==> src/rtl/pc_unit_ras.sv <==
// Fetch-stage program counter with branch/skip/jump redirects and a
// circular return-address stack driving call/return redirects.
module pc_unit_ras #(
  parameter int unsigned         WIDTH      = 32,
  parameter int unsigned         RAS_DEPTH  = 4,
  parameter int unsigned         STEP       = 1,
  parameter logic [WIDTH-1:0]    RESET_ADDR = '0,
  localparam int unsigned        CW         = $clog2(RAS_DEPTH + 1),
  localparam int unsigned        PW         = $clog2(RAS_DEPTH)
) (
  input  logic             clock,
  input  logic             reset,
  input  logic             stall,
  input  logic             branch,
  input  logic [WIDTH-1:0] branch_offset,
  input  logic             skip,
  input  logic             jmp,
  input  logic             call,
  input  logic             ret,
  input  logic [WIDTH-1:0] target,
  output logic [WIDTH-1:0] pc,
  output logic [CW-1:0]    ras_count,
  output logic [WIDTH-1:0] ras_top,
  output logic             ras_overflow,
  output logic             ras_underflow
);

  logic [WIDTH-1:0] r_pc;
  logic [WIDTH-1:0] r_ras [RAS_DEPTH];
  // r_ptr is the next free slot; when full it also indexes the oldest entry.
  logic [PW-1:0]    r_ptr;
  logic [CW-1:0]    r_count;
  logic             r_ovf;
  logic             r_unf;

  logic [WIDTH-1:0] w_pc_d;
  logic [PW-1:0]    w_ptr_d;
  logic [CW-1:0]    w_count_d;
  logic             w_push;
  logic             w_ovf_d;
  logic             w_unf_d;
  logic [PW-1:0]    w_top_idx;
  logic [WIDTH-1:0] w_top;
  logic [WIDTH-1:0] w_pc_inc;
  logic             w_empty;
  logic             w_full;

  assign w_top_idx = r_ptr - PW'(1);
  assign w_top     = r_ras[w_top_idx];
  assign w_pc_inc  = r_pc + WIDTH'(STEP);
  assign w_empty   = (r_count == '0);
  assign w_full    = (r_count == CW'(RAS_DEPTH));

  always_comb begin
    w_pc_d    = w_pc_inc;
    w_ptr_d   = r_ptr;
    w_count_d = r_count;
    w_push    = 1'b0;
    w_ovf_d   = 1'b0;
    w_unf_d   = 1'b0;
    if (stall) begin
      w_pc_d = r_pc;
    end else if (ret) begin
      if (!w_empty) begin
        w_pc_d    = w_top;
        w_ptr_d   = w_top_idx;
        w_count_d = r_count - CW'(1);
      end else begin
        w_unf_d = 1'b1;
      end
    end else if (call) begin
      w_push  = 1'b1;
      w_pc_d  = target;
      w_ptr_d = r_ptr + PW'(1);
      if (w_full) begin
        w_ovf_d = 1'b1;
      end else begin
        w_count_d = r_count + CW'(1);
      end
    end else if (jmp) begin
      w_pc_d = target;
    end else if (branch) begin
      w_pc_d = r_pc + branch_offset;
    end else if (skip) begin
      w_pc_d = r_pc + WIDTH'(2 * STEP);
    end
  end

  always_ff @(posedge clock) begin
    if (reset) begin
      r_pc    <= RESET_ADDR;
      r_ptr   <= '0;
      r_count <= '0;
      r_ovf   <= 1'b0;
      r_unf   <= 1'b0;
    end else begin
      r_pc    <= w_pc_d;
      r_ptr   <= w_ptr_d;
      r_count <= w_count_d;
      r_ovf   <= w_ovf_d;
      r_unf   <= w_unf_d;
    end
  end

  // Entry contents need no reset; validity is tracked by r_count.
  always_ff @(posedge clock) begin
    if (!reset && w_push) begin
      r_ras[r_ptr] <= w_pc_inc;
    end
  end

  assign pc            = r_pc;
  assign ras_count     = r_count;
  assign ras_top       = w_empty ? RESET_ADDR : w_top;
  assign ras_overflow  = r_ovf;
  assign ras_underflow = r_unf;

endmodule

==> config.mk <==
export PLATFORM = ihp-sg13g2
export DESIGN_NAME = pc_unit_ras
export DESIGN_NICKNAME = d
export VERILOG_FILES = /design/src/rtl/pc_unit_ras.sv
export SDC_FILE = /design/constraint.sdc
export NUM_CORES = 1
export LEC_CHECK = 0
export BUFFER_PORTS_ARGS = -buffer_cell sg13g2_buf_4
export CAP_MARGIN = 20
export CORE_MARGIN = 20
export CORE_UTILIZATION = 45
export CTS_BUF_LIST = sg13g2_buf_4
export CTS_CLUSTER_DIAMETER = 100
export DETAILED_ROUTE_END_ITERATION = 8
export GPL_ROUTABILITY_DRIVEN = 0
export MAX_ROUTING_LAYER = Metal4
export PLACE_DENSITY_LB_ADDON = 0.12
export SYNTH_ARGS = -nofsm -noshare
export SYNTH_HDL_FRONTEND = slang
export SYNTH_SLANG_ARGS = --single-unit
export TNS_END_PERCENT = 10
==> constraint.sdc <==
create_clock -name clock -period 5.5 [get_ports clock]
set_input_delay 1.1 -clock clock [delete_from_list [all_inputs] [get_ports clock]]
set_output_delay 1.1 -clock clock [all_outputs]
set_load 0.01 [all_outputs]
# After elaboration in Yosys (flattened, before gate mapping)
# Memory sizes are Yosys's and may differ from the RTL's.
# Index checks and enable logic that the tools add are counted.
# classes
add_sub_neg	7
eq_ne	3
mux	21
n_bitwise	3
n_reduce_logical	8
# ops
op	n
two-way mux 32 bit	7
adder 32 x 1 -> 32 bit, second input constant	1
adder 32 x 2 -> 32 bit, second input constant	1
adder 32 bit	1
two-way mux 3 bit	4
two-way mux 1 bit	7
two-way mux 2 bit	3
!= test 2 bit, second input constant	2
AND reduction 4 bit	1
OR reduction 4 bit	1
adder 3 x 1 -> 3 bit, second input constant	1
== test 3 bit, second input constant	1
logical NOT 3 bit	1
NOT 1 bit	3
AND reduction 3 bit	1
OR reduction 3 bit	1
subtractor 3 x 1 -> 3 bit, second input constant	1
adder 2 x 1 -> 2 bit, second input constant	1
nonzero test 2 bit	1
subtractor 2 x 1 -> 2 bit, second input constant	1
logical AND 1 bit	1
logical NOT 1 bit	1
# word_totals
regBits	39
mem_bits_rw	128
input_bits	72
output_inout_bits	69
word_cells	48
memories	1
# mem_list
memory	words	width	rd	rd_clocked_by_memory_dff	wr	line_no	rtl
r_ras	4	32	1	0	1	29	logic [WIDTH-1:0] r_ras [RAS_DEPTH];

# Depth between registers and ports, before layout
# Gate-level depths: netlist of run 1.
# depth
depth_word	6
depth_mapped	15
mapped_depth_nobuf	12

# Worst setup path before layout of run 1
# OpenSTA, ideal clock, no wires.
# synth_path
kind	input to register
start	input branch_offset[13]
end	register r_pc[30], in the netlist pc[30]
setup_time_ps	121
arrival_ps	2665
required_time_ps	5379
path_slack_ps	2714
path_stages	14
path_buffers	2
path_cell_list	buf_4 a22oi_1 a221oi_1 nor4_1 or3_1 buf_2 nor3_1 a21o_1 a221oi_1 nor3_1 a221oi_1 nor2_1 mux2_1 a21oi_2
# synth_between
elab_chain_cells	5
# synth_lines
item	line_no	rtl
start: declaration	15	input logic [WIDTH-1:0] branch_offset,
adder 32 bit	83	w_pc_d = r_pc + branch_offset;
two-way mux 32 bit	82	end else if (branch) begin
two-way mux 32 bit	80	end else if (jmp) begin
two-way mux 32 bit	71	end else if (call) begin
two-way mux 32 bit	63	end else if (ret) begin
end signal: assignment	97	r_pc <= w_pc_d;
end: declaration	28	logic [WIDTH-1:0] r_pc;
# Every way passes these cells.
# A chain may end at the register's enable or synchronous reset.

# Worst setup path in the final report of run 1
# layout_path
start	register r_ptr[1]
end	output ras_top[18]
# layout_between
elab_chain_cells	3
# layout_lines
item	line_no	rtl
start: declaration	31	logic [PW-1:0] r_ptr;
start signal: assignment	98	r_ptr <= w_ptr_d;
subtractor 2 x 1 -> 2 bit	48	assign w_top_idx = r_ptr - PW'(1);
memory (4 x 32 bit)	--	
two-way mux 32 bit	114	assign ras_top = w_empty ? RESET_ADDR : w_top;
end: declaration	23	output logic [WIDTH-1:0] ras_top,
# Every way passes these cells.

==> results of run 1 <==
[stage by stage]
| stage | hold WS, ns | area, um^2 | total power [mW] | worst slack (ns) |
|---|---|---|---|---|
| 2_1_floorplan | 0.262 | 21900 | 2.28 | 2.71 |
| 3_3_place_gp | 0.271 | 23600 | 2.45 | 2.39 |
| 3_5_place_dp | 0.276 | 23600 | 2.46 | 2.33 |
| 4_1_cts | 0.287 | 24400 | 3.10 | 2.22 |
| 5_1_grt | 0.297 | 24400 | 3.22 | 2.08 |
| 6_report | 0.283 | 24400 | 3.10 | 2.25 |
[cells in the final DEF, fill, tap and decap left out]
master / n
a21o_1: 17
a21oi_1: 119
a21oi_2: 3
a221oi_1: 17
a22oi_1: 23
and2_1: 20
and3_1: 13
and4_1: 5
buf_1: 130
buf_4: 189
dfrbpq_1: 167
inv_1: 50
mux2_1: 11
mux4_1: 32
nand2_1: 184
nand2_2: 3
nand2b_1: 12
nand3_1: 26
nand3b_1: 9
nand4_1: 17
nor2_1: 138
nor2_2: 5
nor2b_1: 35
nor3_1: 51
nor3_2: 1
nor4_1: 12
nor4_2: 1
o21ai_1: 181
or2_1: 18
or3_1: 16
or4_1: 2
tiehi: 167
xnor2_1: 55
xor2_1: 33
[sequential cells by signal (all words and copies together) (netlist names)]
name	flops
ras_underflow	1
pc	32
r_ptr	2
r_ras	128
ras_count	3
ras_overflow	1
[power breakdown]
part / switching, mW / internal [mW]
sequential: 0.0647 / 1.83
combinational: 0.299 / 0.257
clock: 0.319 / 0.330
total: 0.683 / 2.42
[cell usage after synthesis, drive strengths merged]
cell type / n
a21o: 17
a21oi: 122
a221oi: 17
a22oi: 23
and2: 20
and3: 13
and4: 5
buf: 138
dfrbpq: 167
inv: 43
mux2: 11
mux4: 32
nand2: 187
nand2b: 12
nand3: 26
nand3b: 9
nand4: 17
nor2: 143
nor2b: 35
nor3: 52
nor4: 13
o21ai: 181
or2: 18
or3: 16
or4: 2
tiehi: 1
xnor2: 55
xor2: 33
[layer usage]
layer   track usage  part of all wire  up-vias
Metal5            -                 0        -
Metal2        0.230              0.51     4882
Metal4            0             0.025        0
Metal3        0.167              0.47      194
Metal1            -                 -     5527
[logic make-up after synthesis]
group,after synthesis
buf+inv,181
mux,43
flops,167
xor+xnor,88
compound gates,360
simple gates,568
other cells,1
[worst reg2reg max path: stages (launching register included)]
cell and delay (ns):
dfrbpq_1 0.30, nand4_1 0.26, nor2_2 0.14, nand4_1 0.46
nor2_2 0.18, and4_1 0.22, nand2_2 0.07, or2_1 0.15
xnor2_1 0.24, a21o_1 0.18, a221oi_1 0.20, a21oi_1 0.09
nor3_2 0.08
[cell type report]
cell class / count / area, um^2
flip-flops and latches: 167 / 8180
inverters: 43 / 234
multi-input cells: 1059 / 11000
repair buffers: 270 / 2980
clock inverters: 7 / 38.1
fillers: 2591 / 20100
clock buffers: 49 / 711
tie cells: 167 / 1210
[path summary, 6_finish.rpt]
| kind | endpoint | slack [ns] | from |
|---|---|---|---|
| max | ras_top[18] | 2.25 | r_ptr[1] |
| min | r_ras[1][31] | 0.28 | r_ras[1][31] |
| max reg2reg | pc[27] | 2.80 | pc[6] |
| min reg2reg | r_ras[1][31] | 0.28 | r_ras[1][31] |
==> flow_summary.yaml, run 1 <==
logic_synthesis:
  synthXorXnorAreaFrac: 0.0618
  synth_seq_area_share: 0.396
  synth_comb_area_leader: "simple AND/OR/NAND/NOR gates"
  syn_inst: 1408
  yosys.area_share.simple: 0.234
  synth_top_area_frac: 0.396
  yosysUniqueCellTypes: 36
  syn_area_per_cell_um2: 14.7
  muxShareOfSynthArea: 0.0686
  yosys.area.top_type: "dfrbpq_1"
  synthTopCellsByArea: "dfrbpq_1 (40%), o21ai_1 (7.9%), nand2_1 (6.5%)"
  ys_ff_latch: 167
  synth_compound_gate_area_share: 0.168
  synth_area_um2: 20700
  ys_warn_count: 1
clock_network:
  numCtsBuffers: 49
  clock_sinks: 167
  clockBufferDepth: 3
  hold_buffers: 0
  path_clk_slew_ns: 0.05
  root_buffer: "buf_4"
  cts_tree: "built"
  clock_latency_ns: 0.40
  post-cts-setup-buffers: 0
  htree_levels: 5
  post_cts_resized: 0
sta:
  grt_setup_unrepaired: "no"
  tns_ns: 0
  period_minus_slack_ns: 3.25
  drv_fanout: 1
  setup_viol: 0
  worstMarginPinSlew_ns: 0.619
  fmax_mhz: 308
  relSlewSlack: 0.753
  fin_skew_ns: 0.0165
  maxSlewViolCount: 0
  period_share: 0.591
  finalHoldViolations: 0
setup_path:
  end_kind: "output port"
  cp.arrival_ns: 2.15
  critical_path_class: "reg2out"
  path_buf_inv: 5
  crit_family: "buffers and inverters"
  cp.depth: 7
  crit_path_cell_trace: "buf_1 -> buf_1 -> buf_1 -> mux4_1 -> nand2_1 -> inv_1 -> buf_4"
  crit_fanout: 7
  r2r_cells: 12
  critical-path-max-stage-delay_ns: 0.35
  cp_slowest_cell: "buf_1"
  required_ns: 4.40
  worst_setup_path_start_kind: "register"
  cp_common_cell: "buf_1"
hold_path:
  hold_path_class: "reg2reg"
  min_path_cells: 2
power:
  p_per_area_nw_per_um2: 127
  leakage_nw: 1360
  irDropWorstVdd_v: 0.00312
floorplanning:
  dieArea_um2: 64700
  rows: 55
  io_pins: 141
  n_tap_cell: 0
  die_h_um: 254
  core_area_um2: 44500
  initial_core_util: 0.464
  die_w_um: 254
routing:
  wl_per_cell_um: 27.8
  antenna_left: 0
  wirelength_um: 48900
  via_per_inst: 6.02
  remaining_drc_errors: 0
  num_vias: 10600
  wl_metal4_um: 1240
  drt_pre_antenna_iters: 5
  drtIter0Drc: 633
  wl_metal3_um: 22900
  wl_metal2_um: 24800
global_routing:
  grt_max_degree: 17
  grt_pass1_vias: 10900
  track_usage: 0.135
  grt_pass1_wl_um: 73900
  antenna_found_initial: 0
  gr-total-overflow: 0
flow_run:
  cap_violations: 0
final_layout:
  drive_above_1_share: 0.115
  fin_cells: 1762
  nNetsFinal: 1829
  syn2layout_area_growth_pct: 17.8
  utilization: 0.547
  diodes: 0
place:
  place_inst: 1706
  place.detailed.hpwl_um: 39900
  numPortBuffers: 140
status:
  violations: "fanout limit"
  status: "complete, but fails checks"
Power figures use the tool's default switching activity.
==> run 2, diff against run 1 <==
==> constraint.sdc (replaced) <==
create_clock -name clock -period 3 [get_ports clock]
set_input_delay 0.6 -clock clock [delete_from_list [all_inputs] [get_ports clock]]
set_output_delay 0.6 -clock clock [all_outputs]
set_load 0.01 [all_outputs]
==> flow_summary.yaml, run 2 (synthesis gave the netlist of run 1 again) <==
clock_network:
  numCtsBuffers: 49
  clockBufferDepth: 3
  post-cts-setup-buffers: 0
  path_clk_slew_ns: 0.04
  cts_tree: "built"
  post_cts_resized: 0
  htree_levels: 5
  root_buffer: "buf_4"
  clock_latency_ns: 0.40
  hold_buffers: 0
  clock_sinks: 167
power:
  irDropWorstVdd_v: 0.00759
  p_per_area_nw_per_um2: 232
  leakage_nw: 1360
  p_total_mw: 5.67
final_layout:
  diodes: 0
  syn2layout_area_growth_pct: 18.4
  mostFrequentLayoutCell: "buf_4"
  final_cell_mix: "buf_4 (190), nand2_1 (184), o21ai_1 (181)"
  nNetsFinal: 1843
  largest_reg_flops: 128
  drive_above_1_share: 0.115
  fin_area_um2: 24500
  largest-register: "r_ras"
global_routing:
  grt_max_degree: 17
  track_usage: 0.136
  gr-total-overflow: 0
  antenna_found_initial: 0
  grt_pass1_vias: 10900
  grt_pass1_wl_um: 74300
setup_path:
  cp.arrival_ns: 2.73
  crit_fanout: 8
  required_ns: 3.27
  r2r_cells: 12
  critical-path-max-stage-delay_ns: 0.33
  worst_setup_path_start_kind: "register"
  crit_path_cell_trace: "nand4_1 -> nor2_2 -> nand4_1 -> nor2_2 -> and4_1 -> nand2_2 -> or2_1 -> xnor2_1 -> a21o_1 -> a221oi_1 -> a21oi_1 -> nor3_2"
  rr_endpoint: "pc[27]"
  end_kind: "register"
  crit_path_start: "pc[4]"
  cp_slowest_cell: "nand4_1"
  critical_path_class: "reg2reg"
  ff2ff_setup_slack_ns: 0.54
  reg2reg_from: "pc[4]"
sta:
  finalHoldViolations: 0
  fin_skew_ns: 0.0148
  hold_ws_ns: 0.283
  fmax_mhz: 406
  tns_ns: 0
  relSlewSlack: 0.827
  maxSlewViolCount: 0
  worstMarginPinSlew_ns: 0.434
  setup_ws_ns: 0.537
  period_minus_slack_ns: 2.46
  period_share: 0.821
  grt_setup_unrepaired: "no"
  setup_viol: 0
  drv_fanout: 1
floorplanning:
  die_w_um: 254
  dieArea_um2: 64700
  die_h_um: 254
  initial_core_util: 0.464
  io_pins: 141
  rows: 55
  core_area_um2: 44500
  n_tap_cell: 0
status:
  violations: "fanout limit"
  status: "complete, but fails checks"
routing:
  antenna_left: 0
  wl_per_cell_um: 27.4
  num_vias: 10700
  drtIter0Drc: 648
  drt_pre_antenna_iters: 5
  remaining_drc_errors: 0
  wirelength_um: 48700
  via_per_inst: 6.02
place:
  place_area_um2: 23700
  numPortBuffers: 140
  place.detailed.hpwl_um: 39900
  place_ws_ns: 0.478
hold_path:
  hold_path_class: "reg2reg"
  hold_start: "r_ras[2][17]"
  holdPathEnd: "r_ras[2][17]"
  min_path_cells: 2
flow_run:
  cap_violations: 0
run 2: cell types whose count changed in the layout (fill, tap and decap cells not counted), sizes merged:
cell	change
buf	+14
run 2: power by group:
group | total, mW | internal, mW | switching (mW)
registers | 3.47 | 3.35 | 0.114
logic | 1.02 | 0.476 | 0.547
clock network | 1.18 | 0.604 | 0.570
total | 5.67 | 4.43 | 1.23
run 2: worst max-delay path: cells and delay by family, from the launching register on:
family | cells | cell delay (ns)
compound gates | 3 | 0.44
xor+xnor | 1 | 0.24
flops | 1 | 0.27
simple gates | 8 | 1.38
run 2: cell type report:
type	instances	area, um^2
tie cells	167	1210
flip-flops and latches	167	8180
repair buffers	284	3090
inverters	43	234
multi-input cells	1059	11000
clock buffers	49	711
clock inverters	7	38.1
fillers	2561	20000
run 2: how the worst max path moves through the flow:
stage	to	slack, ns	cells after the start
after floorplan	pc[30]	0.71	14
after global placement	pc[30]	0.53	13
after detailed placement	pc[30]	0.48	13
after CTS	pc[27]	0.58	12
after global routing	pc[27]	0.35	12
final	pc[27]	0.54	12
run 2: routing by layer:
metal	vias to the layer above	GRT usage	routed length, um
Metal4	0	0.00161	1370
Metal3	225	0.166	22800
Metal2	4905	0.231	24500
Metal5	-	-	0
Metal1	5557	-	-
run 2: metrics by stage:
stage | instances | utilization
2_1_floorplan | 1574 | -
3_3_place_gp | 1720 | 0.533
3_5_place_dp | 1720 | 0.533
4_1_cts | 1776 | 0.550
5_1_grt | 1776 | 0.550
6_report | 1776 | 0.550
==> run 3, diff against run 2 <==
==> constraint.sdc (replaced) <==
create_clock -name clock -period 2.03 [get_ports clock]
set_input_delay 0.406 -clock clock [delete_from_list [all_inputs] [get_ports clock]]
set_output_delay 0.406 -clock clock [all_outputs]
set_load 0.01 [all_outputs]
==> flow_summary.yaml, run 3 (synthesis gave the netlist of run 1 again) <==
status:
  status: "complete, but fails checks"
  violations: "fanout limit, setup timing"
clock_network:
  hold_buffers: 0
  path_clk_slew_ns: 0.05
  clock_latency_ns: 0.39
  root_buffer: "buf_4"
  htree_levels: 5
  clockBufferDepth: 3
  clock_sinks: 167
  numCtsBuffers: 49
  cts_tree: "built"
global_routing:
  track_usage: 0.140
  grt_pass1_wl_um: 76800
  grt_pass1_vias: 11600
  grt_max_degree: 17
  antenna_found_initial: 0
  gr-total-overflow: 0
power:
  irDropWorstVdd_v: 0.00672
  p_per_area_nw_per_um2: 328
  leakage_nw: 1280
  power.internal_mw: 6.63
  switchingPower_mw: 1.89
  clock_power_share: 0.206
  netSwitchingFraction: 0.222
  seq_power_share: 0.602
  combinationalPowerShare: 0.192
final_layout:
  mostFrequentLayoutCell: "buf_1"
  final_cell_mix: "buf_1 (279), buf_4 (194), nand2_1 (183)"
  fillers: 2539
  drive_above_1_share: 0.138
  utilization: 0.583
  diodes: 0
  largest-register: "r_ras"
  nNetsFinal: 2013
  largest_reg_flops: 128
  syn2layout_area_growth_pct: 25.6
floorplanning:
  io_pins: 141
  dieArea_um2: 64700
  rows: 55
  core_area_um2: 44500
  initial_core_util: 0.464
  die_h_um: 254
  die_w_um: 254
  n_tap_cell: 0
routing:
  drtIter0Drc: 630
  remaining_drc_errors: 0
  drt_pre_antenna_iters: 5
  wl_per_cell_um: 26.1
  antenna_left: 0
  wirelength_um: 50900
  num_vias: 11300
  via_per_inst: 5.80
sta:
  period_share: 1.01
  fin_skew_ns: 0.0121
  finalHoldViolations: 0
  period_minus_slack_ns: 2.05
  fmax_mhz: 488
  setup_viol: 2
  drv_fanout: 1
  grt_setup_unrepaired: "yes"
  relSlewSlack: 0.809
  worstMarginPinSlew_ns: 0.480
  maxSlewViolCount: 0
  setup_ws_ns: -0.0187
setup_path:
  reg2reg_from: "pc[2]"
  crit_fanout: 4
  end_kind: "register"
  critical_path_class: "reg2reg"
  required_ns: 2.30
  rr_endpoint: "pc[27]"
  crit_path_start: "pc[2]"
  ff2ff_setup_slack_ns: -0.02
  cp.arrival_ns: 2.32
  worst_setup_path_start_kind: "register"
  r2r_cells: 13
place:
  place_ws_ns: -0.212
  place.detailed.hpwl_um: 41500
  numPortBuffers: 140
flow_run:
  cap_violations: 0
hold_path:
  hold_start: "target[11]"
  holdPathEnd: "pc[11]"
  min_path_cells: 3
  hold_path_class: "in2reg"
-- run 3: cell count changes in the layout (fill, tap and decap cells not counted), sizes merged --
cell / previous run / this run
buf: 333 / 503
-- run 3: metal layers --
layer / up-vias / global-route usage / routed length, um
Metal1: 5899 / - / -
Metal2: 5146 / 0.242 / 25700
Metal3: 246 / 0.170 / 23500
Metal4: 0 / 0.000669 / 1680
Metal5: - / - / 0
-- run 3: how the worst max path moves through the flow --
stage	endpoint	slack [ns]	depth (start not counted)
final	pc[27]	-0.02	13
after global routing	pc[27]	-0.20	13
after CTS	pc[27]	-0.03	13
after detailed placement	pc[15]	-0.21	15
after global placement	pc[28]	-0.16	13
after floorplan	pc[28]	-0.01	14
-- run 3: what timing repair did --
| item | 4_1_cts | 5_1_grt |
|---|---|---|
| resized for setup | 3 | 43 |
| pin swaps | 6 | 39 |
| setup endpoints to repair | 9 | 41 |
| setup buffers | 6 | 20 |
| cloned | 0 | 0 |
-- run 3: final cells by class --
| type | instances | area (um^2) | share of cell area |
|---|---|---|---|
| clock inverter | 7 | 38.1 | 0.00147 |
| tie | 167 | 1210 | 0.0467 |
| inverter | 43 | 234 | 0.00902 |
| multi-input combinational | 1059 | 11100 | 0.428 |
| timing repair buffer | 454 | 4450 | 0.171 |
| clock buffer | 49 | 711 | 0.0274 |
| sequential | 167 | 8200 | 0.316 |
-- run 3: stage by stage --
step / power, mW / area [um^2] / cells / hold WS (ns) / setup TNS, ns
floorplan: 6.18 / 21900 / 1574 / 0.262 / -0.0255
global placement: 6.74 / 24900 / 1865 / 0.271 / -1.66
detailed placement: 6.77 / 24900 / 1865 / 0.276 / -2.39
CTS: 8.50 / 25700 / 1927 / 0.210 / -0.0674
global route: 8.88 / 26000 / 1946 / 0.193 / -1.98
finish: 8.52 / 26000 / 1946 / 0.228 / -0.0213
-- run 3: critical path: stages, from the launching register on --
cell,delay (ns)
dfrbpq_2,0.20
nand4_1,0.19
nor2_2,0.12
nand4_1,0.15
buf_4,0.12
nor2_2,0.06
and4_1,0.19
nand2_2,0.08
or2_1,0.13
xnor2_1,0.14
a21o_1,0.14
a221oi_1,0.23
a21oi_1,0.10
nor3_2,0.08
-- run 3: power by group through the flow --
stage          Combinational (mW)  Clock (mW)  Sequential (mW)
4_1_cts                      1.60        1.78             5.12
3_3_place_gp                 1.57           0             5.17
6_report                     1.63        1.76             5.13
3_5_place_dp                 1.58           0             5.18
5_1_grt                      1.80        1.92             5.16
2_1_floorplan                1.07           0             5.11
